Note: the PDK is modified. The flow below ran on ASAP7 with modified .lib files, in which the cells' delays, pin capacitances and power were randomly rescaled. The results are therefore not those of the original ASAP7. The other PDK files (.lef, .gds, wire RC) are unchanged.

==> config.mk <==
export PLATFORM = asap7
export DESIGN_NAME = draw_cmd_encoder
export DESIGN_NICKNAME = d
export VERILOG_FILES = /design/src/rtl/draw_cmd_pkg.sv /design/src/rtl/draw_cmd_check.sv /design/src/rtl/draw_cmd_encoder.sv
export SDC_FILE = /design/constraint.sdc
export NUM_CORES = 1
export LEC_CHECK = 0
export ABC_AREA = 1
export BC_NLDM_LIB_FILES = /design/modified/asap7sc7p5t_AO_RVT_FF_nldm_211120.lib /design/modified/asap7sc7p5t_INVBUF_RVT_FF_nldm_220122.lib /design/modified/asap7sc7p5t_OA_RVT_FF_nldm_211120.lib /design/modified/asap7sc7p5t_SIMPLE_RVT_FF_nldm_211120.lib /design/modified/asap7sc7p5t_SEQ_RVT_FF_nldm_220123.lib
export BUFFER_PORTS_ARGS = -buffer_cell BUFx3_ASAP7_75t_R
export CORE_ASPECT_RATIO = 2
export CORE_UTILIZATION = 49
export CORNER = BC
export CTS_CLUSTER_DIAMETER = 30
export CTS_CLUSTER_SIZE = 24
export DETAILED_ROUTE_END_ITERATION = 10
export HOLD_SLACK_MARGIN = 3.0
export PLACE_DENSITY_LB_ADDON = 0.25
export SLEW_MARGIN = 0
export SYNTH_ARGS = -nofsm -noshare
export SYNTH_HDL_FRONTEND = slang
export SYNTH_SLANG_ARGS = --single-unit
==> constraint.sdc <==
# times in ps, capacitances in fF
create_clock -name clk -period 190 [get_ports clk]
set_clock_uncertainty 20 [all_clocks]
set_input_delay 19 -clock clk [delete_from_list [all_inputs] [get_ports clk]]
set_output_delay 19 -clock clk [all_outputs]
set_load 1 [all_outputs]
==> src/rtl/draw_cmd_pkg.sv <==
// Shared definitions for the draw-command encoder: FIFO opcodes, request
// type enum, field widths and the latched request payload.
package draw_cmd_pkg;

  localparam int unsigned FF_DATA_WIDTH = 32;
  localparam int unsigned OPC_WIDTH     = 4;
  localparam int unsigned REQ_OP_WIDTH  = 2;
  localparam int unsigned X_WIDTH       = 10;
  localparam int unsigned Y_WIDTH       = 9;
  localparam int unsigned SX_WIDTH      = 5;
  localparam int unsigned SY_WIDTH      = 5;
  localparam int unsigned COLOR_WIDTH   = 8;
  localparam int unsigned CODE_WIDTH    = 8;
  localparam int unsigned SIZE_WIDTH    = 4;
  localparam int unsigned CNT_WIDTH     = 16;

  // Opcodes as decoded by the draw dispatcher (word bits [31:28])
  localparam logic [OPC_WIDTH-1:0] OP_SPIXEL = 4'h0;
  localparam logic [OPC_WIDTH-1:0] OP_SRECT  = 4'h1;
  localparam logic [OPC_WIDTH-1:0] OP_PRECT  = 4'h9;
  localparam logic [OPC_WIDTH-1:0] OP_CHAR   = 4'hA;

  typedef enum logic [REQ_OP_WIDTH-1:0] {
    REQ_SPIXEL = 2'd0,
    REQ_SRECT  = 2'd1,
    REQ_PRECT  = 2'd2,
    REQ_CHAR   = 2'd3
  } req_op_e;

  // Request fields held while the command is written out
  typedef struct packed {
    req_op_e                op;
    logic [X_WIDTH-1:0]     x0;
    logic [Y_WIDTH-1:0]     y0;
    logic [X_WIDTH-1:0]     x1;
    logic [Y_WIDTH-1:0]     y1;
    logic [COLOR_WIDTH-1:0] color;
    logic [COLOR_WIDTH-1:0] bg;
    logic [CODE_WIDTH-1:0]  code;
    logic [SIZE_WIDTH-1:0]  size;
  } draw_req_t;

  // PRECT and CHAR occupy two FIFO words
  function automatic logic is_two_beat(req_op_e op);
    return (op == REQ_PRECT) || (op == REQ_CHAR);
  endfunction

endpackage

==> src/rtl/draw_cmd_check.sv <==
// Combinational range validator for one draw request.
// Ports: op (request type), x0/y0/x1/y1 (full-width coordinates),
//        ok_c (1 = request is within range and correctly ordered).
module draw_cmd_check
  import draw_cmd_pkg::*;
#(
  parameter int unsigned H_LOGIC_MAX = 31,
  parameter int unsigned V_LOGIC_MAX = 23,
  parameter int unsigned H_PHY_MAX   = 639,
  parameter int unsigned V_PHY_MAX   = 479
) (
  input  req_op_e            op,
  input  logic [X_WIDTH-1:0] x0,
  input  logic [Y_WIDTH-1:0] y0,
  input  logic [X_WIDTH-1:0] x1,
  input  logic [Y_WIDTH-1:0] y1,
  output logic               ok_c
);

  localparam logic [X_WIDTH-1:0] XL_MAX = X_WIDTH'(H_LOGIC_MAX);
  localparam logic [Y_WIDTH-1:0] YL_MAX = Y_WIDTH'(V_LOGIC_MAX);
  localparam logic [X_WIDTH-1:0] XP_MAX = X_WIDTH'(H_PHY_MAX);
  localparam logic [Y_WIDTH-1:0] YP_MAX = Y_WIDTH'(V_PHY_MAX);

  logic ordered;

  // Full-width compares: nonzero upper bits on superpixel ops fail too
  always_comb begin
    ok_c    = 1'b0;
    ordered = (x0 <= x1) && (y0 <= y1);
    case (op)
      REQ_SPIXEL: ok_c = (x0 <= XL_MAX) && (y0 <= YL_MAX);
      REQ_SRECT:  ok_c = (x0 <= XL_MAX) && (y0 <= YL_MAX) &&
                         (x1 <= XL_MAX) && (y1 <= YL_MAX) && ordered;
      REQ_PRECT:  ok_c = (x0 <= XP_MAX) && (y0 <= YP_MAX) &&
                         (x1 <= XP_MAX) && (y1 <= YP_MAX) && ordered;
      REQ_CHAR:   ok_c = (x0 <= XP_MAX) && (y0 <= YP_MAX);
      default:    ok_c = 1'b0;
    endcase
  end

endmodule

==> src/rtl/draw_cmd_encoder.sv <==
// Producer side of the 32-bit draw-command FIFO: accepts one request per
// valid/ready handshake, range-checks it and writes one or two FIFO words.
// Ports: clk, rst_n (async active-low); req_* request handshake and fields;
//        ff_full/ff_wren/ff_wdat FIFO write side; busy (not idle),
//        err (one-cycle reject pulse), cmd_cnt (accepted command count).
// ff_wren and req_rdy are decoded from the state register and ff_full so
// a full FIFO is honoured in the same cycle.
module draw_cmd_encoder
  import draw_cmd_pkg::*;
#(
  parameter int unsigned H_LOGIC_MAX = 31,
  parameter int unsigned V_LOGIC_MAX = 23,
  parameter int unsigned H_PHY_MAX   = 639,
  parameter int unsigned V_PHY_MAX   = 479
) (
  input  logic                     clk,
  input  logic                     rst_n,
  input  logic                     req_vld,
  output logic                     req_rdy,
  input  logic [REQ_OP_WIDTH-1:0]  req_op,
  input  logic [X_WIDTH-1:0]       req_x0,
  input  logic [Y_WIDTH-1:0]       req_y0,
  input  logic [X_WIDTH-1:0]       req_x1,
  input  logic [Y_WIDTH-1:0]       req_y1,
  input  logic [COLOR_WIDTH-1:0]   req_color,
  input  logic [COLOR_WIDTH-1:0]   req_bg,
  input  logic [CODE_WIDTH-1:0]    req_code,
  input  logic [SIZE_WIDTH-1:0]    req_size,
  input  logic                     ff_full,
  output logic                     ff_wren,
  output logic [FF_DATA_WIDTH-1:0] ff_wdat,
  output logic                     busy,
  output logic                     err,
  output logic [CNT_WIDTH-1:0]     cmd_cnt
);

  typedef enum logic [1:0] {
    ST_IDLE  = 2'd0,
    ST_BEAT0 = 2'd1,
    ST_BEAT1 = 2'd2
  } state_e;

  state_e    state;
  state_e    state_nxt;
  draw_req_t hold;
  req_op_e   op_in;
  logic      ok_c;
  logic      last_beat;
  logic      req_acc;
  logic      load;

  assign op_in = req_op_e'(req_op);

  draw_cmd_check #(
    .H_LOGIC_MAX (H_LOGIC_MAX),
    .V_LOGIC_MAX (V_LOGIC_MAX),
    .H_PHY_MAX   (H_PHY_MAX),
    .V_PHY_MAX   (V_PHY_MAX)
  ) u_check (
    .op   (op_in),
    .x0   (req_x0),
    .y0   (req_y0),
    .x1   (req_x1),
    .y1   (req_y1),
    .ok_c (ok_c)
  );

  // State register
  always_ff @(posedge clk or negedge rst_n) begin
    if (!rst_n) state <= ST_IDLE;
    else        state <= state_nxt;
  end

  // Next state, handshake and write strobe
  always_comb begin
    state_nxt = state;
    req_rdy   = 1'b0;
    ff_wren   = 1'b0;
    last_beat = 1'b0;
    req_acc   = 1'b0;
    load      = 1'b0;

    case (state)
      ST_IDLE: begin
        req_rdy = 1'b1;
      end
      ST_BEAT0: begin
        ff_wren   = ~ff_full;
        last_beat = ~is_two_beat(hold.op);
        req_rdy   = last_beat & ~ff_full;
      end
      ST_BEAT1: begin
        ff_wren   = ~ff_full;
        last_beat = 1'b1;
        req_rdy   = ~ff_full;
      end
      default: ;
    endcase

    req_acc = req_vld & req_rdy;
    load    = req_acc & ok_c;

    case (state)
      ST_IDLE: begin
        if (load) state_nxt = ST_BEAT0;
      end
      ST_BEAT0: begin
        if (ff_wren) begin
          if (!last_beat) state_nxt = ST_BEAT1;
          else if (load)  state_nxt = ST_BEAT0;
          else            state_nxt = ST_IDLE;
        end
      end
      ST_BEAT1: begin
        if (ff_wren) state_nxt = load ? ST_BEAT0 : ST_IDLE;
      end
      default: state_nxt = ST_IDLE;
    endcase
  end

  // Hold register, status flags and accepted-command counter
  always_ff @(posedge clk or negedge rst_n) begin
    if (!rst_n) begin
      hold    <= '0;
      err     <= 1'b0;
      busy    <= 1'b0;
      cmd_cnt <= '0;
    end else begin
      err  <= req_acc & ~ok_c;
      busy <= (state_nxt != ST_IDLE);
      if (load) begin
        hold.op    <= op_in;
        hold.x0    <= req_x0;
        hold.y0    <= req_y0;
        hold.x1    <= req_x1;
        hold.y1    <= req_y1;
        hold.color <= req_color;
        hold.bg    <= req_bg;
        hold.code  <= req_code;
        hold.size  <= req_size;
        cmd_cnt    <= cmd_cnt + CNT_WIDTH'(1);
      end
    end
  end

  // FIFO word formatting from the held request
  always_comb begin
    ff_wdat = '0;
    case (state)
      ST_BEAT0: begin
        case (hold.op)
          REQ_SPIXEL: ff_wdat = {OP_SPIXEL, hold.x0[SX_WIDTH-1:0],
                                 hold.y0[SY_WIDTH-1:0], hold.color, 10'b0};
          REQ_SRECT:  ff_wdat = {OP_SRECT, hold.x0[SX_WIDTH-1:0],
                                 hold.y0[SY_WIDTH-1:0], hold.x1[SX_WIDTH-1:0],
                                 hold.y1[SY_WIDTH-1:0], hold.color};
          REQ_PRECT:  ff_wdat = {OP_PRECT, hold.x0, hold.y0, hold.color, 1'b0};
          REQ_CHAR:   ff_wdat = {OP_CHAR, hold.x0, hold.y0, hold.code, 1'b0};
          default:    ff_wdat = '0;
        endcase
      end
      ST_BEAT1: begin
        case (hold.op)
          REQ_PRECT: ff_wdat = {OP_PRECT, hold.x1, hold.y1, hold.color, 1'b1};
          REQ_CHAR:  ff_wdat = {OP_CHAR, hold.color, hold.bg, hold.size,
                                7'b0, 1'b1};
          default:   ff_wdat = '0;
        endcase
      end
      default: ff_wdat = '0;
    endcase
  end

endmodule
==> asap7_excerpts/config.mk <==
# Some lines of asap7/config.mk
# A value set with ?= is a default, which the design's own settings replace.
export DONT_USE_CELLS          = *x1p*_ASAP7* *xp*_ASAP7*
export DONT_USE_CELLS          += SDF* ICG*
export IO_PLACER_H             ?= M4
export IO_PLACER_V             ?= M5
export MIN_ROUTING_LAYER       ?= M2
export MIN_CLK_ROUTING_LAYER   ?= M4
export MAX_ROUTING_LAYER       ?= M7
==> asap7_excerpts/tech.lef <==
# Some lines of asap7/lef/asap7_tech_1x_201209.lef
LAYER M2
  TYPE ROUTING ;
  DIRECTION HORIZONTAL ;
  WIDTH 0.018 ;
  PITCH 0.045 0.036 ;
END M2
LAYER M3
  TYPE ROUTING ;
  DIRECTION VERTICAL ;
  PITCH 0.036 ;
  WIDTH 0.018 ;
END M3
LAYER M4
  TYPE ROUTING ;
  DIRECTION HORIZONTAL ;
  PITCH 0.048 ;
  WIDTH 0.024 ;
END M4
LAYER M5
  TYPE ROUTING ;
  DIRECTION VERTICAL ;
  PITCH 0.048 ;
  WIDTH 0.024 ;
END M5
LAYER M6
  TYPE ROUTING ;
  DIRECTION HORIZONTAL ;
  PITCH 0.064 ;
  WIDTH 0.032 ;
END M6
LAYER M7
  TYPE ROUTING ;
  DIRECTION VERTICAL ;
  PITCH 0.064 ;
  WIDTH 0.032 ;
  TYPE ROUTING ;
  DIRECTION VERTICAL ;
END M7
# Some lines of asap7/lef/asap7sc7p5t_28_R_1x_220121a.lef
SITE asap7sc7p5t
  CLASS CORE ;
  SIZE 0.054 BY 0.270 ;
END asap7sc7p5t
==> asap7_excerpts/setRC.tcl <==
# Some lines of asap7/setRC.tcl
# Resistance in kohm and capacitance in fF, per um of wire. Final timing uses extracted values instead.
set_layer_rc -layer M2 -resistance 4.62311E-02 -capacitance 1.84542E-01
set_layer_rc -layer M3 -resistance 3.63251E-02 -capacitance 1.53955E-01
set_layer_rc -layer M4 -resistance 2.03083E-02 -capacitance 1.89434E-01
set_layer_rc -layer M5 -resistance 1.93005E-02 -capacitance 1.71593E-01
set_layer_rc -layer M6 -resistance 1.18619E-02 -capacitance 1.76146E-01
set_layer_rc -layer M7 -resistance 1.25311E-02 -capacitance 1.47030E-01
set_wire_rc -signal -resistance 3.23151E-02 -capacitance 1.73323E-01
set_wire_rc -clock -resistance 5.13971E-02 -capacitance 1.44549E-01
==> asap7_excerpts/modified/cells.lib <==
/* modified .lib (not the original values) */
/* An excerpt, not the whole library; the values are the modified ones that the flow read. It holds,
   for a selection of cell families, the type with the most total area after synthesis of run 1. It
   also covers part of the worst setup path after layout of run 1. Some of that path's arcs have
   their delay table, with only the index points near the path's slews and loads. Of an arc's
   conditions, only those that set its delay on the path are kept. Further tables are examples, with
   their first few index points only. All files have the units and conditions of the first. Other
   cells, attributes and tables are omitted. */
/* /design/modified/asap7sc7p5t_AO_RVT_FF_nldm_211120.lib (modified) */
library (asap7sc7p5t_AO_RVT_FF_nldm_211120) {
  delay_model : table_lookup;
  capacitive_load_unit (1,ff);
  leakage_power_unit : "1pW";
  time_unit : "1ps";
  voltage_unit : "1V";
  input_threshold_pct_fall : 50;
  input_threshold_pct_rise : 50;
  nom_voltage : 0.77;
  output_threshold_pct_fall : 50;
  output_threshold_pct_rise : 50;
  slew_lower_threshold_pct_fall : 10;
  slew_lower_threshold_pct_rise : 10;
  slew_upper_threshold_pct_fall : 90;
  slew_upper_threshold_pct_rise : 90;
  lu_table_template (delay_template_7x7_x1) {
    variable_1 : input_net_transition;
    variable_2 : total_output_net_capacitance;
  }
  cell (AO21x1_ASAP7_75t_R) {
    area : 0.08748;
    pin (Y) {
      direction : output;
      function : "(A1 * A2) + (B)";
      timing () {
        related_pin : "B";
        timing_sense : positive_unate;
        timing_type : combinational;
        when : "(!A1 * A2)";
        cell_fall (delay_template_7x7_x1) {
          index_1 ("5, 10");
          index_2 ("0.72, 1.44");
          values ( \
            "10.1904, 11.6749", \
            "10.9485, 12.4341" \
          );
        }
      }
    }
    pin (A1) {
      direction : input;
      capacitance : 0.558007;
    }
    pin (A2) {
      direction : input;
      capacitance : 0.570756;
    }
    pin (B) {
      direction : input;
      capacitance : 0.571017;
    }
  }
  cell (AO22x1_ASAP7_75t_R) {
    area : 0.13122;
    leakage_power () {
      value : 67.5649;
    }
    pin (Y) {
      direction : output;
      function : "(A1 * A2) + (B1 * B2)";
    }
    pin (A1) {
      direction : input;
      capacitance : 0.373609;
    }
    pin (A2) {
      direction : input;
      capacitance : 0.405984;
    }
    pin (B1) {
      direction : input;
      capacitance : 0.395537;
    }
    pin (B2) {
      direction : input;
      capacitance : 0.419516;
    }
  }
}
/* /design/modified/asap7sc7p5t_INVBUF_RVT_FF_nldm_220122.lib (modified) */
library (asap7sc7p5t_INVBUF_RVT_FF_nldm_211120) {
  lu_table_template (delay_template_7x7_x1) {
    variable_1 : input_net_transition;
    variable_2 : total_output_net_capacitance;
  }
  cell (BUFx12f_ASAP7_75t_R) {
    area : 0.26244;
    leakage_power () {
      value : 506.204;
    }
    pin (Y) {
      direction : output;
      function : "A";
    }
    pin (A) {
      direction : input;
      capacitance : 2.23751;
    }
  }
  cell (BUFx2_ASAP7_75t_R) {
    area : 0.0729;
    pin (Y) {
      direction : output;
      function : "A";
      timing () {
        related_pin : "A";
        timing_sense : positive_unate;
        timing_type : combinational;
        cell_rise (delay_template_7x7_x1) {
          index_1 ("5, 10, 20");
          index_2 ("1.44, 2.88");
          values ( \
            "9.75308, 11.5108", \
            "10.925, 12.6782", \
            "13.0019, 14.7442" \
          );
        }
      }
    }
    pin (A) {
      direction : input;
      capacitance : 0.496256;
    }
  }
  cell (CKINVDCx8_ASAP7_75t_R) {
    area : 0.32076;
    pin (Y) {
      direction : output;
      function : "!A";
      timing () {
        related_pin : "A";
        timing_sense : negative_unate;
        timing_type : combinational;
        cell_fall (delay_template_7x7_x1) {
          index_1 ("10, 20, 40");
          index_2 ("11.52, 23.04, 46.08");
          values ( \
            "4.88619, 6.99227, 11.1033", \
            "6.18934, 8.76026, 12.9899", \
            "7.84523, 11.2749, 16.4696" \
          );
        }
      }
    }
    pin (A) {
      direction : input;
      capacitance : 4.5888;
    }
  }
  cell (INVx1_ASAP7_75t_R) {
    area : 0.04374;
    leakage_power () {
      value : 19.5697;
    }
    pin (Y) {
      direction : output;
      function : "!A";
    }
    pin (A) {
      direction : input;
      capacitance : 0.581159;
    }
  }
}
/* /design/modified/asap7sc7p5t_OA_RVT_FF_nldm_211120.lib (modified) */
library (asap7sc7p5t_OA_RVT_FF_nldm_211120) {
  lu_table_template (delay_template_7x7_x1) {
    variable_1 : input_net_transition;
    variable_2 : total_output_net_capacitance;
  }
  power_lut_template (power_template_7x7_x1) {
    variable_1 : input_transition_time;
    variable_2 : total_output_net_capacitance;
  }
  cell (OA21x2_ASAP7_75t_R) {
    area : 0.10206;
    pin (Y) {
      direction : output;
      function : "(A1 * B) + (A2 * B)";
      timing () {
        related_pin : "A2";
        timing_sense : positive_unate;
        timing_type : combinational;
        cell_fall (delay_template_7x7_x1) {
          index_1 ("10, 20");
          index_2 ("1.44, 2.88, 5.76");
          values ( \
            "12.4358, 14.0909, 16.8924", \
            "14.4757, 16.1388, 18.934" \
          );
        }
      }
    }
    pin (A1) {
      direction : input;
      capacitance : 0.476135;
    }
    pin (A2) {
      direction : input;
      capacitance : 0.499337;
    }
    pin (B) {
      direction : input;
      capacitance : 0.489967;
    }
  }
  cell (OAI21x1_ASAP7_75t_R) {
    area : 0.11664;
    leakage_power () {
      value : 85.1644;
    }
    pin (Y) {
      direction : output;
      function : "(!A1 * !A2) + (!B)";
      internal_power () {
        related_pin : "B";
        when : "(!A1 * A2)";
        rise_power (power_template_7x7_x1) {
          index_1 ("5, 10, 20");
          index_2 ("0.72, 1.44");
          values ( \
            "0.466264, 0.47528", \
            "0.455463, 0.460903", \
            "0.455592, 0.459721" \
          );
        }
      }
    }
    pin (A1) {
      direction : input;
      capacitance : 0.954192;
    }
    pin (A2) {
      direction : input;
      capacitance : 0.830768;
    }
    pin (B) {
      direction : input;
      capacitance : 1.06175;
    }
  }
}
/* /design/modified/asap7sc7p5t_SIMPLE_RVT_FF_nldm_211120.lib (modified) */
library (asap7sc7p5t_SIMPLE_RVT_FF_nldm_250407) {
  lu_table_template (delay_template_7x7) {
    variable_1 : input_net_transition;
    variable_2 : total_output_net_capacitance;
  }
  power_lut_template (power_template_7x7) {
    variable_1 : input_transition_time;
    variable_2 : total_output_net_capacitance;
  }
  cell (AND2x2_ASAP7_75t_R) {
    area : 0.08748;
    cell_leakage_power : 89.5617;
    leakage_power () {
      value : 89.5617;
    }
    pin (Y) {
      direction : output;
      function : "(A * B)";
    }
    pin (A) {
      direction : input;
      capacitance : 0.407179;
    }
    pin (B) {
      direction : input;
      capacitance : 0.415448;
    }
  }
  cell (AND2x4_ASAP7_75t_R) {
    area : 0.1458;
    pin (Y) {
      direction : output;
      function : "(A * B)";
      timing () {
        related_pin : "A";
        timing_sense : positive_unate;
        timing_type : combinational;
        cell_fall (delay_template_7x7) {
          index_1 ("5, 10");
          index_2 ("5.76, 11.52, 23.04");
          values ( \
            "12.3773, 15.2399, 20.4655", \
            "13.6515, 16.5158, 21.7506" \
          );
        }
      }
    }
    pin (A) {
      direction : input;
      capacitance : 0.812369;
    }
    pin (B) {
      direction : input;
      capacitance : 0.782856;
    }
  }
  cell (NAND2x2_ASAP7_75t_R) {
    area : 0.1458;
    pin (Y) {
      direction : output;
      function : "(!A) + (!B)";
      timing () {
        related_pin : "B";
        timing_sense : negative_unate;
        timing_type : combinational;
        cell_rise (delay_template_7x7) {
          index_1 ("10, 20, 40");
          index_2 ("11.52, 23.04");
          values ( \
            "12.4475, 21.1937", \
            "14.3811, 23.1504", \
            "18.2996, 27.1114" \
          );
        }
      }
    }
    pin (A) {
      direction : input;
      capacitance : 1.99414;
    }
    pin (B) {
      direction : input;
      capacitance : 2.11067;
    }
  }
  cell (NAND3x1_ASAP7_75t_R) {
    area : 0.16038;
    cell_leakage_power : 54.5815;
    leakage_power () {
      value : 54.5815;
    }
    pin (Y) {
      direction : output;
      function : "(!A) + (!B) + (!C)";
      internal_power () {
        related_pin : "C";
        rise_power (power_template_7x7) {
          index_1 ("5, 10");
          index_2 ("0.72, 1.44");
          values ( \
            "1.28839, 1.29087", \
            "1.26792, 1.27023" \
          );
        }
      }
    }
    pin (A) {
      direction : input;
      capacitance : 1.34965;
    }
    pin (B) {
      direction : input;
      capacitance : 1.31286;
    }
    pin (C) {
      direction : input;
      capacitance : 1.26674;
    }
  }
  cell (NOR2x1_ASAP7_75t_R) {
    area : 0.08748;
    cell_leakage_power : 35.7809;
    leakage_power () {
      value : 35.7809;
    }
    pin (Y) {
      direction : output;
      function : "(!A * !B)";
      timing () {
        related_pin : "B";
        timing_sense : negative_unate;
        timing_type : combinational;
        cell_fall (delay_template_7x7) {
          index_1 ("5, 10");
          index_2 ("1.44, 2.88, 5.76");
          values ( \
            "4.32515, 6.30477, 10.1567", \
            "5.17122, 7.17014, 11.0465" \
          );
        }
      }
    }
    pin (A) {
      direction : input;
      capacitance : 1.07855;
    }
    pin (B) {
      direction : input;
      capacitance : 1.09315;
    }
  }
  cell (OR2x2_ASAP7_75t_R) {
    area : 0.08748;
    cell_leakage_power : 61.9434;
    leakage_power () {
      value : 61.9434;
    }
    pin (Y) {
      direction : output;
      function : "(A) + (B)";
      timing () {
        related_pin : "A";
        timing_sense : positive_unate;
        timing_type : combinational;
        cell_rise (delay_template_7x7) {
          index_1 ("5, 10");
          index_2 ("1.44, 2.88");
          values ( \
            "10.8556, 12.6456", \
            "12.0417, 13.8271" \
          );
        }
      }
    }
    pin (A) {
      direction : input;
      capacitance : 0.539672;
    }
    pin (B) {
      direction : input;
      capacitance : 0.537719;
    }
  }
  cell (TIEHIx1_ASAP7_75t_R) {
    area : 0.04374;
    cell_leakage_power : 0.544853;
    leakage_power () {
      value : 0.544853;
    }
    pin (H) {
      direction : output;
      function : "1";
    }
  }
  cell (XOR2x2_ASAP7_75t_R) {
    area : 0.16038;
    cell_leakage_power : 148.257;
    leakage_power () {
      value : 148.257;
    }
    pin (Y) {
      direction : output;
      function : "(A * !B) + (!A * B)";
      timing () {
        related_pin : "A";
        timing_sense : non_unate;
        timing_type : combinational;
        cell_rise (delay_template_7x7) {
          index_1 ("5, 10, 20");
          index_2 ("1.44, 2.88, 5.76");
          values ( \
            "20.4197, 22.705, 26.5953", \
            "21.7168, 24.0057, 27.8952", \
            "23.9726, 26.2635, 30.1554" \
          );
        }
      }
    }
    pin (A) {
      direction : input;
      capacitance : 0.667203;
    }
    pin (B) {
      direction : input;
      capacitance : 0.724766;
    }
  }
}
/* /design/modified/asap7sc7p5t_SEQ_RVT_FF_nldm_220123.lib (modified) */
library (asap7sc7p5t_SEQ_RVT_FF_nldm_220123) {
  lu_table_template (delay_template_7x7) {
    variable_1 : input_net_transition;
    variable_2 : total_output_net_capacitance;
  }
  power_lut_template (passive_power_template_7x1) {
    variable_1 : input_transition_time;
  }
  cell (DFFASRHQNx1_ASAP7_75t_R) {
    area : 0.37908;
    leakage_power () {
      value : 131.563;
    }
    pin (QN) {
      direction : output;
      function : "IQN";
      timing () {
        related_pin : "CLK";
        timing_sense : non_unate;
        timing_type : rising_edge;
        cell_fall (delay_template_7x7) {
          index_1 ("10, 20");
          index_2 ("2.88, 5.76, 11.52");
          values ( \
            "28.0108, 33.5964, 42.6069", \
            "29.6375, 35.2234, 44.2323" \
          );
        }
      }
    }
    pin (CLK) {
      direction : input;
      capacitance : 0.367301;
      internal_power () {
        when : "(!D * !RESETN * !SETN * !QN)";
        rise_power (passive_power_template_7x1) {
          index_1 ("5, 10");
          values ( \
            "0.4014, 0.395592" \
          );
        }
      }
    }
    pin (D) {
      direction : input;
      capacitance : 0.455103;
    }
    pin (RESETN) {
      direction : input;
      capacitance : 0.586124;
    }
    pin (SETN) {
      direction : input;
      capacitance : 0.850056;
    }
    ff (IQN,IQNN) {
      clear : "!SETN";
      clocked_on : "CLK";
      next_state : "!D";
      preset : "!RESETN";
    }
  }
}
The following results are with the modified .lib, not the original.
======== After elaboration in Yosys (flattened, before gate mapping) ========
Cells that the tools add are included.
cells by class
  multiplexer cells ....................... 13
  order comparisons ....................... 10
  equality and inequality tests ........... 8
  $add $sub $neg .......................... 1
  reduce and logical (&&, ||, !) cells .... 15
  shift-type cells ........................ 0
  multiply operators ...................... 0
  div/mod/pow operators ................... 0
  bitwise logic cells ..................... 7
operator list
  operator               number
  $pmux 32 s2            2
  $pmux 32 s4            1
  $le 10x10->1 const B   2
  $le 10x5->1 const B    2
  $le 9x5->1 const B     2
  $le 9x9->1 const B     2
  $add 16x1->16 const B  1
  $eq 2x2->1 const B     5
  $le 10x10->1           1
  $le 9x9->1             1
  $logic_and 1x1->1      9
  $mux 2                 4
  $eq 2x1->1 const B     3
  $logic_not 2->1        3
  $pmux 2 s3             1
  $and 1x1->1            4
  $pmux 1 s4             1
  $not 1->1              3
  $pmux 1 s3             1
  $mux 1                 2
  $pmux 1 s2             1
  $reduce_bool 2->1      1
  $reduce_or 2->1        1
  $logic_or 1x1->1       1
word-level totals
  output and inout port bits .............. 52
  register bits ........................... 88
  latch bits .............................. 0
  memories ................................ 0
  memory bits (writable) .................. 0
  bits in read-only memories .............. 0

======== Logic depth before layout (Yosys ltp) ========
Gate-level depths: netlist of run 1.
  depth after elaboration ................. 12
  depth in mapped cells ................... 15
  gate-level depth less buffers ........... 14

======== By module ========
From an unflattened synthesis of run 1, not the netlist that was laid out.
unflattened totals
  cells, all modules ...................... 715
  area, all modules ....................... 92.773 um^2
by module, submodules not included
  module            cells an instance  times used  seq. area each (um^2)  area each (um^2)
  draw_cmd_encoder  559                1           33.359                 78.659
  draw_cmd_check    156                1           0.000                  14.113

======== Least setup slack after synthesis of run 1 ========
OpenSTA, ideal clock, no wires.
  path type ............................... in2reg
  start ................................... input port req_x0[8]
  end ..................................... register cmd_cnt[1]
  buffers on the path ..................... 3
  setup slack ............................. 32.0 ps
  arrival time ............................ 129.4 ps
  setup time .............................. 8.6 ps
  cell stages on the path ................. 14
  cell sequence ........................... BUFx2 INVx1 NAND2x1 NAND2x1 NOR2x1 NAND2x1 NOR2x1 AOI21x1 AOI21x1 OAI21x1 BUFx3 BUFx2 NAND3x1 OAI21x1
between the ends
  word-level cells in the longest chain between the ends .. 7
RTL lines
  element                                             line                                        RTL
  start: declaration                                  draw_cmd_encoder.sv:21                      input logic [X_WIDTH-1:0] req_x0,
  $le 10x10->1 or $le 10x5->1 (tied branches)         -
  $logic_and 1x1->1 (on tied branches)                -
  $logic_and 1x1->1 (on tied branches)                draw_cmd_check.sv:35, draw_cmd_check.sv:33
  $logic_and 1x1->1 (on tied branches) (2 in series)  draw_cmd_check.sv:36, draw_cmd_check.sv:34
  $pmux 1 s4 *                                        draw_cmd_check.sv:31                        case (op)
  $and 1x1->1 *                                       draw_cmd_encoder.sv:101                     load = req_acc & ok_c;
  end signal: assignment                              draw_cmd_encoder.sv:141                     cmd_cnt <= cmd_cnt + CNT_WIDTH'(1);
  end: declaration                                    draw_cmd_encoder.sv:34                      output logic [CNT_WIDTH-1:0] cmd_cnt
Every way passes the cells marked *; elsewhere a longest branch is shown, timed or not.
A chain may end at the register's enable or synchronous reset.

======== Worst setup path after layout of run 1 ========
  start ................................... register state[1]
  end ..................................... register hold[43] (netlist name)
between the ends
  word-level cells in the longest chain between the ends .. 4
RTL lines
  element                                   line                     RTL
  start: declaration                        draw_cmd_encoder.sv:43   state_e state;
  start signal: assignment                  draw_cmd_encoder.sv:71   else state <= state_nxt;
  $eq 2x2->1, or another cell as far along  draw_cmd_encoder.sv:83   case (state)
  $pmux 1 s3 *                              draw_cmd_encoder.sv:83
  $and 1x1->1 *                             draw_cmd_encoder.sv:100  req_acc = req_vld & req_rdy;
  $and 1x1->1 *                             draw_cmd_encoder.sv:101
  end: declaration                          draw_cmd_encoder.sv:45   draw_req_t hold;
Marks and branches as above.

======== Cells and area after synthesis of run 1, for the excerpt's cell types ========
cells by type
  cell              number  total area (um^2)
  DFFASRHQNx1       88      33.359
  NAND3x1           89      14.274
  OAI21x1           91      10.614
  INVx1             121     5.293
  AO22x1            36      4.724
  NOR2x1            52      4.549
  BUFx12f           9       2.362
  BUFx2             30      2.187
  AO21x1            24      2.100
  XOR2x2            12      1.925
  AND2x2            5       0.437
  OR2x2             4       0.350
  OA21x2            3       0.306
  AND2x4            1       0.146
  NAND2x2           1       0.146
  TIEHIx1           1       0.044
  other types (16)  146     15.090
  total             713     97.905

======== Cell delays on the worst setup path of the routed design of run 1 ========
Loads are pin plus wire capacitance. Wire resistance can move a delay away from a plain table lookup.
start of the path
  path type ............................... reg2reg
  clock arrival at the launching flip-flop .. 35.1 ps
arcs
  cell         timing arc  edges         wire delay to the input (ps)  input slew (ps)  load (fF)  cell delay (ps)
  DFFASRHQNx1  CLK -> QN   rise -> fall  0.0                           12.9             3.26       29.1
  INVx1        A -> Y      fall -> rise  0.3                           17.2             1.14       5.7
  NOR2x1       B -> Y      rise -> fall  0.1                           6.8              3.32       7.1
  OA21x2       A2 -> Y     fall -> fall  0.3                           13.2             1.34       12.9
  AO21x1       B -> Y      fall -> fall  0.1                           5.4              0.71       10.2
  OA21x2       B -> Y      fall -> fall  0.1                           4.9              1.55       8.5
  AND2x4       A -> Y      fall -> fall  0.1                           5.8              12.66      14.2
  NAND2x2      B -> Y      fall -> rise  3.0                           18.3             11.99      12.8
  CKINVDCx8    A -> Y      rise -> fall  3.4                           27.4             37.89      8.2
  BUFx12f      A -> Y      fall -> fall  11.2                          39.7             14.59      17.1
  OAI21x1      A2 -> Y     fall -> rise  3.4                           14.3             0.66       6.4
  BUFx2        A -> Y      rise -> rise  0.1                           7.8              0.51       9.3
end of the path
  arrival time ............................ 198.6 ps
  required time ........................... 198.6 ps
  setup slack ............................. 0.0 ps

The following results are with the modified .lib, not the original.
==> metrics, run 1 <==
status complete, but fails checks; failing checks setup timing; 1st-iter DRT viols 102; Syn Area/Cell 0.1373 um^2; R2R Path End hold[43]; hold path endpoint hold[64]; fin. max-slew vios 0; Period minus WS final between 150 and 200 ps; Register Area 33.36 um^2; footprint of the multi-input gates 52.79 um^2; NumNets Final 1,265; largest net degree at the start of global routing 42; # IOs 124; Max Cap Violations 0; final hold violations 0; R2R Path Start state[1]; # setup viols final 1; Netlist cell types 32; Fill cells ~1.0k; Slew @ Worst Pin between 70 and 80 ps; Global Route Usage Sum 11.06%; type of origin of the critical path flop; cell chain of the critical path INVx1 > NOR2x1 > OA21x2 > AO21x1 > OA21x2 > AND2x4 > NAND2x2 > CKINVDCx8 > BUFx12f > OAI21x1 > BUFx2; Crit path largest cell delay 29 ps; fmax 5263 MHz; clock tree buffer depth 2; # clock sinks 88; hold_sp hold[64]; vias 7,994; WP data arrival between 150 and 200 ps; die area 263.8 um^2; setup ws final -0.02044 ps; Placement Cell Area 112.8 um^2; Hold Path Stages 1; Pre-Repair DR Iteration Count 4; Die X-Extent about 12 um; final instance area 135.9 um^2; Worst setup startpoint state[1]; fraction of layout instances using a drive strength above 1 40.10%; unrepaired setup endpoints after global routing true; CTS H-tree depth 3; Cell Pwr Density 28,070 nW/um^2; # rows 73; Final Cycle Share 100.0%; required time worst endpoint between 150 and 200 ps; first-pass GRT wire length 3728 um; Detailed Route WL 2447 um; CP Class flop to flop; Reg clk slew, reported paths 13 ps; HPWL Detailed 1779 um; global route total overflow 0; Final Util 69.42%; worst vdd ir 0.01399 V; DRC viols 0; critical path's most frequent cell OA21x2; Leak 59.41 nW; sequential share of the synthesized area between 30% and 40%; headroom to the max-slew limit 77.24%; post-synthesis register bit count 88; Gate Count Post-Synth 713; synthesized cell area 97.91 um^2; Core Region between 150 and 200 um^2; Starting Density around 50%; synthesis-to-finish area growth 38.85%; Worst Reg-to-Reg Cells 11; root buf cell BUFx4; flop2flop setup slack -0.02 ps; Routed WL per cell around 1.8 um; crit-path max FO 32; CTS tree built; Die H 21.99 um; most frequent cells in the layout 285 x BUFx2, 137 x BUFx3, 121 x INVx1; port bufs 122; via density per instance 5.952; DRT antenna net count 0; vias in the first global route about 7.6k; yosys warns 1; Antenna Cells 0; Worst Hold Class flop to flop; TritonCTS Buffers 9; Slowest-stage cell, CP DFFASRHQNx1; Clock Latency Late Sink 36 ps; critical path capture point type flop; commonest non-fill, non-tap cell in the layout BUFx2; gpl congestion 0.5471
cell usage after synthesis:
| master | n | area, um^2 |
|---|---|---|
| AND2x2 | 5 | 0.4374 |
| AND2x4 | 1 | 0.1458 |
| AND3x1 | 3 | 0.2624 |
| AND4x1 | 1 | 0.1021 |
| AO21x1 | 24 | 2.100 |
| AO221x1 | 8 | 1.166 |
| AO22x1 | 36 | 4.724 |
| AO32x1 | 9 | 1.050 |
| AOI21x1 | 15 | 1.750 |
| AOI22x1 | 1 | 0.1458 |
| BUFx12f | 9 | 2.362 |
| BUFx2 | 30 | 2.187 |
| BUFx3 | 3 | 0.2624 |
| BUFx6f | 10 | 1.458 |
| DFFASRHQNx1 | 88 | 33.36 |
| INVx1 | 121 | 5.293 |
| INVx2 | 1 | 0.05832 |
| INVx5 | 1 | 0.1021 |
| NAND2x1 | 84 | 7.348 |
| NAND2x2 | 1 | 0.1458 |
| NAND3x1 | 89 | 14.27 |
| NOR2x1 | 52 | 4.549 |
| NOR3x1 | 5 | 0.8019 |
| OA211x2 | 2 | 0.2333 |
| OA21x2 | 3 | 0.3062 |
| OAI21x1 | 91 | 10.61 |
| OAI22x1 | 1 | 0.1458 |
| OR2x2 | 4 | 0.3499 |
| TIEHIx1 | 1 | 0.04374 |
| TIELOx1 | 1 | 0.04374 |
| XNOR2x2 | 1 | 0.1604 |
| XOR2x2 | 12 | 1.925 |
sequential cells by signal, summed over array words and instances (netlist names):
signal / flops
state: 2
err: 1
cmd_cnt: 16
busy: 1
hold: 68
report_power, final:
group | internal (mW) | switching, mW | total (mW)
clock network | 0.167 | 0.202 | 0.369
registers | 1.29 | 0.260 | 1.55
logic | 1.09 | 0.804 | 1.89
total | 2.55 | 1.27 | 3.82
worst max path at each step:
stage,end,slack (ps)
6_report,hold[43],-0.02
4_1_cts,ff_wdat[6],0.1
3_3_place_gp,hold[17],16
3_5_place_dp,hold[66],14
2_1_floorplan,cmd_cnt[1],32
5_1_grt,hold[4],-2
routing by layer:
layer  up-vias  routed length, um  global-route usage [%]
M7           -                  0                       0
M6           0                  0                       0
M5           0                 88                   3.670
M4          67                158                   2.394
M3         388               1446                   26.76
M2        4341                753                   20.16
M1        3198                  -                       -
worst max-delay path: cells and delay by family (launching register included):
family                 cells  cell delay (ps)
buffers and inverters      4               40
AOI/OAI and AO/OA          4               38
and+or+nand+nor            3               34
DFF                        1               29
repair_timing:
item	in CTS	in global routing
resized for setup	4	9
endpoints found under the hold margin	159	28
endpoints found under the setup margin	9	33
setup buffers	3	2
pin swaps	1	2
cloned	0	1
hold buffers	215	68
metrics by stage:
step           TNS [ps]  power (mW)  std cells  hold slack [ps]  setup slack [ps]
2_1_floorplan         0       2.704        800           -10.80             32.00
3_3_place_gp          0       3.000       1039           0.8073             15.83
3_5_place_dp          0       3.016       1039           0.9879             14.46
4_1_cts               0       3.690       1272           -24.59            0.1188
5_1_grt          -31.42       3.937       1343            3.353            -2.225
6_report       -0.02044       3.815       1343            2.842          -0.02044
layout make-up:
| type | instances | area share, % |
|---|---|---|
| Multi-Input combinational cell | 448 | 38.84 |
| Sequential cell | 88 | 24.54 |
| Timing Repair Buffer | 434 | 25.46 |
| Tap cell | 146 | 3.132 |
| Inverter | 123 | 4.172 |
| Clock buffer | 10 | 0.7293 |
| Tie cell | 89 | 2.864 |
| Clock inverter | 5 | 0.2681 |
cells by family after synthesis:
logic type                after synthesis  share of synthesized area [%]
AOI/OAI and AO/OA                     190                          22.71
DFF                                    88                          34.07
other                                   2                        0.08935
and+or+nand+nor                       245                          29.02
xor gates and xnor gates               13                          2.130
buffers and inverters                 175                          11.97
Note: power is estimated with default switching activity, not from simulation.
==> inputs of run 2 (changes only) <==
- CELL_PAD_IN_SITES_DETAIL_PLACEMENT: default -> 1
- CELL_PAD_IN_SITES_GLOBAL_PLACEMENT: default -> 2
- CORE_UTILIZATION: 49 -> 38
The following results are with the modified .lib, not the original.
==> run 2 against run 1 <==
Effect of this change: the flow now finishes without violations; sequential share of layout area hardly changed; first-iteration DRC count is 2.0% lower; via count is 2.1% higher; cell area is 0.16% lower; total power is 2.8% higher; global-route usage is 0.41 points lower; critical endpoint is now hold[39]; largest power group unchanged.
==> metrics, run 2 (synthesis gave the netlist of run 1 again) <==
status completed; # IOs 124 (unchanged); critical path's most frequent cell OA21x2; Die X-Extent 13.35 um (+11%); Max Cap Violations 0 (unchanged); vias in the first global route 8,297 (+9.7%); Detailed Route WL 2858 um (+17%); Placement Cell Area 113.6 um^2 (+0.70%); # clock sinks 88 (unchanged); die area 329.7 um^2 (+25%); top flop regs hold: 68 flops, cmd_cnt: 16 flops, state: 2 flops; DRT antenna net count 0 (unchanged); HPWL Detailed 2123 um (+19%); CTS H-tree depth 3 (unchanged); final instance area 135.7 um^2 (-0.16%); Placed Cells 1,060 (+2.0%); headroom to the max-slew limit 72.59% (-4.7 points); crit-path max FO 30 (-6.3%); gpl congestion 0.5465 (-0.11%); CTS tree built; Core Region 252.9 um^2 (+29%); Period minus WS final 189.4 ps (-0.6358 ps); cell chain of the critical path INVx1 > NOR2x1 > OA21x2 > AO21x1 > OA21x2 > AND2x4 > NAND2x2 > INVx5 > BUFx12f > OAI21x1 > BUFx2; type of origin of the critical path flop; Crit path largest cell delay 29 ps (about the same); Slew @ Worst Pin 87.70 ps (+14.88 ps); Top delay family on crit path buffers and inverters; fin. max-slew vios 0 (unchanged); TritonCTS Buffers 9 (unchanged); Global Route Usage Sum 10.64% (-0.41 points); Worst Hold Class flop to flop; DRC viols 0 (unchanged); Clock Latency Late Sink 31 ps (-4 ps); fmax 5280 MHz (+0.34%); Slowest-stage cell, CP DFFASRHQNx1; vias 8,164 (+2.1%); CP bufs+invs 4 (unchanged); first-pass GRT wire length 4377 um (+17%); Die H 24.70 um (+12%); Register Area 33.36 um^2 (unchanged); Leak 59.61 nW (+0.33%); port bufs 122 (unchanged); CP Class flop to flop; final hold violations 0 (unchanged); synthesis-to-finish area growth 38.63%; Starting Density 38.71% (-11 points); Cell Pwr Density 28,890 nW/um^2 (+2.9%); Fill cells 1,923 (+84%); worst vdd ir 0.01329 V (-5.0%); Final Cycle Share 99.68% (-0.33 points); global route total overflow 0 (unchanged); Reg clk slew, reported paths 9 ps (-4 ps); via density per instance 6.070 (+2.0%); largest net degree at the start of global routing 45 (+7.1%); root buf cell BUFx8; clock tree buffer depth 2 (unchanged); # rows 83 (+14%); critical path capture point type flop; Biggest register hold; Antenna Cells 0 (unchanged); NumNets Final 1,247 (-1.4%); required time worst endpoint 192 ps (-7 ps); Largest register FFs 68 (unchanged); Setup TNS 0 ps (+0.02044 ps); fraction of layout instances using a drive strength above 1 39.27% (-0.83 points); Finished Layout Cells 1,345 (+0.15%); # setup viols final 0 (-1); most frequent cells in the layout 264 x BUFx2, 142 x BUFx3, 121 x INVx1; 1st-iter DRT viols 100 (-2.0%); Pre-Repair DR Iteration Count 4 (unchanged); WP data arrival 191 ps (-7 ps); commonest non-fill, non-tap cell in the layout BUFx2; Routed WL per cell 2.125 um (+17%); footprint of the multi-input gates 52.88 um^2 (+0.17%)
run 2: changes by cell type in the layout (fill, tap and decap cells not counted), moves of 3 or more:
cell / previous run / this run
BUFx2: 285 / 264
BUFx3: 137 / 142
BUFx4: 9 / 0
BUFx8: 0 / 9
INVx3: 5 / 2
run 2: worst paths after layout:
path                               start       end  slack, ps  cells after the start
min in group asynchronous          rst_n   hold[5]          9                      5
max in group asynchronous          rst_n  state[1]         88                      6
worst max-delay path            state[1]  hold[39]        0.6                     11
worst max register to register  state[1]  hold[39]        0.6                     11
worst min-delay path            hold[34]  hold[34]          2                      1
worst min register to register  hold[34]  hold[34]          2                      1
run 2: area by class of cell:
type,count,area share [%]
tie,89,2.868
clock buffer,10,1.214
timing repair buffer,416,24.52
multi-input combinational,448,38.96
inverter,123,4.018
clock inverter,5,0.2686
tap,166,3.566
sequential,88,24.58
run 2: what timing repair did:
item | 4_1_cts | 5_1_grt
setup buffers | 1 | 6
pin swaps | 0 | 1
hold buffers | 217 | 46
resized for setup | 1 | 5
endpoints found under the hold margin | 168 | 15
setup endpoints to repair | 7 | 24
run 2: per-layer routing:
layer / GRT usage, % / up-vias / wire length, um
M5: 3.081 / 0 / 82
M2: 19.26 / 4572 / 913
M1: - / 3162 / -
M3: 26.12 / 373 / 1704
M7: 0 / - / 0
M6: 0 / 0 / 0
M4: 2.397 / 57 / 157
run 2: stage by stage:
stage	utilization (%)	worst slack [ps]	power [mW]	hold WS [ps]
floorplan	-	32.00	2.704	-10.80
global placement	44.91	12.81	3.033	0.9062
detailed placement	44.91	12.76	3.065	1.190
CTS	52.00	0.1856	3.840	-19.19
global route	53.66	-1.479	4.043	3.164
finish	53.66	0.6153	3.921	1.849
run 2: report_power, final:
| part | internal [mW] | total [mW] | switching (mW) |
|---|---|---|---|
| combinational | 1.03 | 1.84 | 0.814 |
| sequential | 1.30 | 1.57 | 0.274 |
| clock | 0.289 | 0.506 | 0.216 |
| total | 2.62 | 3.92 | 1.30 |
==> inputs of run 3 (changes only) <==
- BUFFER_PORTS_ARGS: -buffer_cell BUFx3_ASAP7_75t_R -> -buffer_cell BUFx4_ASAP7_75t_R
- CORE_UTILIZATION: 38 -> 39
- CTS_BUF_LIST: default -> BUFx4_ASAP7_75t_R BUFx8_ASAP7_75t_R
The following results are with the modified .lib, not the original.
==> run 3 against run 2 <==
Effect of this change: maximum frequency up 2.3%; flip-flop and latch count unchanged; sequential share of layout area shrank 0.23 points; critical path depth decreased by 5; highest routed layer unchanged; worst setup slack better by 4.2 ps; sequential power barely moved; non-clock buffer count is 9 lower; register-to-register slack gained 9 ps; wire length is 4.2% lower; clock power increased by 4.7%; utilization rose by 2.0 points.
==> metrics, run 3 (synthesis gave the netlist of run 1 again) <==
status completed; CTS tree built; fraction of layout instances using a drive strength above 1 38.94% (-0.33 points); Die H 24.41 um (-1.2%); unrepaired setup endpoints after global routing false; post-place setup slack 14.23 ps (+1.473 ps); Biggest register hold; R2R Path End hold[9]; # setup viols final 0 (unchanged); Switching Share 32.77% (-0.49 points); required time worst endpoint 151 ps (-41 ps); flop2flop setup slack 10 ps (+9 ps); top flop regs hold: 68 flops, cmd_cnt: 16 flops, state: 2 flops; die area 322.2 um^2 (-2.3%); largest net degree at the start of global routing 89 (+98%); Pre-Repair DR Iteration Count 3 (-1); setup ws final 4.803 ps (+4.187 ps); root buf cell BUFx8; Reg clk slew, reported paths 10 ps (about the same); Die X-Extent 13.20 um (-1.1%); TritonCTS Buffers 9 (unchanged); CP Class flop to output port; Top delay family on crit path buffers and inverters; synthesis-to-finish area growth 39.93%; headroom to the max-slew limit 65.30% (-7.3 points); Antenna Cells 0 (unchanged); Fill cells 1,875 (-2.5%); global route total overflow 0 (unchanged); critical path's most frequent cell AO22x1; Slowest-stage cell, CP DFFASRHQNx1; Final Total Pwr 3.980 mW (+1.5%); Final Cycle Share 97.47% (-2.2 points); type of origin of the critical path flop; Detailed Route WL 2739 um (-4.2%); Global Route Usage Sum 10.49% (-0.16 points); Max Cap Violations 0 (unchanged); Worst Reg-to-Reg Cells 12 (+1); Routed WL per cell 2.052 um (-3.4%); first-pass GRT wire length 4247 um (-3.0%); Worst Hold Class flop to flop; sequential power share 39.4% (-0.7 points); Register Area 33.36 um^2 (unchanged); WP data arrival 146 ps (-45 ps); fin. max-slew vios 0 (unchanged); DRT antenna net count 0 (unchanged); crit-path max FO 16 (-47%); worst vdd ir 0.01356 V (+2.0%); footprint of the multi-input gates 53.00 um^2 (+0.22%); Clock Latency Late Sink 31 ps (about the same); vias in the first global route 8,172 (-1.5%); port bufs 122 (unchanged); Core Region 246.3 um^2 (-2.6%); 1st-iter DRT viols 117 (+17%); via density per instance 5.972 (-1.6%); Setup TNS 0 ps (unchanged); Crit path largest cell delay 29 ps (about the same); R2R Path Start state[0]; # rows 82 (-1.2%); DRC viols 0 (unchanged); vias 7,973 (-2.3%); hold_sp hold[55]; Period minus WS final 185.2 ps (-4.187 ps); Comb power frac 47.3% (+0.3 points); commonest non-fill, non-tap cell in the layout BUFx2; critical path capture point type output port; cell chain of the critical path INVx1 > BUFx3 > AO22x1 > AO21x1 > AO22x1 > BUFx4; HPWL Detailed 2054 um (-3.3%); hold path endpoint hold[55]; NumNets Final 1,238 (-0.72%); # IOs 124 (unchanged); Slew @ Worst Pin 111.0 ps (+23.35 ps); gpl congestion 0.5561 (+1.8%); fmax 5400 MHz (+2.3%); most frequent cells in the layout 252 x BUFx2, 122 x BUFx4, 121 x INVx1; CTS H-tree depth 3 (unchanged); Hold Path Stages 1 (unchanged); final hold violations 0 (unchanged); clock share of power 13.3% (+0.4 points); Cell Pwr Density 29,050 nW/um^2 (+0.57%); clock tree buffer depth 2 (unchanged); CP bufs+invs 3 (-1); sw power 1.304 mW (about the same); Largest register FFs 68 (unchanged); internal power 2.676 mW (+2.3%); # clock sinks 88 (unchanged); Starting Density 39.75% (+1.0 points); Leak 59.58 nW (about the same)
run 3: cell types whose count changed in the layout (fill, tap and decap cells not counted), sizes merged:
cell	previous run	this run
BUF	426	416
INV	128	130
run 3: power by group through the flow:
stage | Sequential [mW] | Clock (mW) | Combinational, mW
6_report | 1.57 | 0.530 | 1.88
5_1_grt | 1.59 | 0.555 | 1.96
4_1_cts | 1.57 | 0.533 | 1.83
3_5_place_dp | 1.59 | 0 | 1.51
3_3_place_gp | 1.58 | 0 | 1.50
2_1_floorplan | 1.52 | 0 | 1.19
run 3: final cells by class:
cell class	instances	share of cell area [%]
clock buffers	9	1.149
clock inverters	7	0.4257
inverters	123	3.980
multi-input cells	448	38.69
flip-flops and latches	88	24.35
well taps	164	3.491
tie cells	89	2.842
repair buffers	407	25.07
run 3: worst register-to-register path, stage delays in order, from the launching register on:
cell,delay [ps]
DFFASRHQNx1,29
INVx2,4
NOR2x1,6
OA21x2,12
AO21x1,7
OA21x2,11
AND2x4,12
BUFx6f,15
BUFx6f,23
NAND3x1,9
BUFx2,10
OAI21x1,3
BUFx2,10
run 3: what timing repair did:
item,in CTS,in global routing
resized for setup,6,2
setup buffers,5,1
setup endpoints to repair,9,9
gates cloned,0,1
hold endpoints to repair,168,33
hold buffers,219,32
run 3: worst max-delay path by stage:
stage,startpoint,to,slack (ps),cells after the start
after floorplan,req_x0[8],cmd_cnt[1],32,14
after global placement,req_x1[9],hold[51],17,14
after detailed placement,req_x0[9],hold[51],14,14
after CTS,state[1],ff_wdat[7],2,7
after global routing,hold[67],ff_wdat[13],0.3,6
final,hold[67],ff_wdat[13],5,6
run 3: layer usage:
metal  wire (um)  vias up  GRT usage, %
M1             -     3145             -
M2           885     4453         19.03
M3          1630      313         25.97
M4           134       62         2.007
M5            87        0         3.115
M6             0        0             0
M7             0        -             0
run 3: metrics by stage:
| step | std cells | hold slack (ps) | utilization [%] | area (um^2) |
|---|---|---|---|---|
| 2_1_floorplan | 800 | -10.80 | - | 101.7 |
| 5_1_grt | 1335 | 3.012 | 55.62 | 137.0 |
| 6_report | 1335 | 2.006 | 55.62 | 137.0 |
| 3_3_place_gp | 1061 | 0.8481 | 46.92 | 115.6 |
| 3_5_place_dp | 1061 | 1.121 | 46.92 | 115.6 |
| 4_1_cts | 1301 | -15.42 | 54.56 | 134.4 |
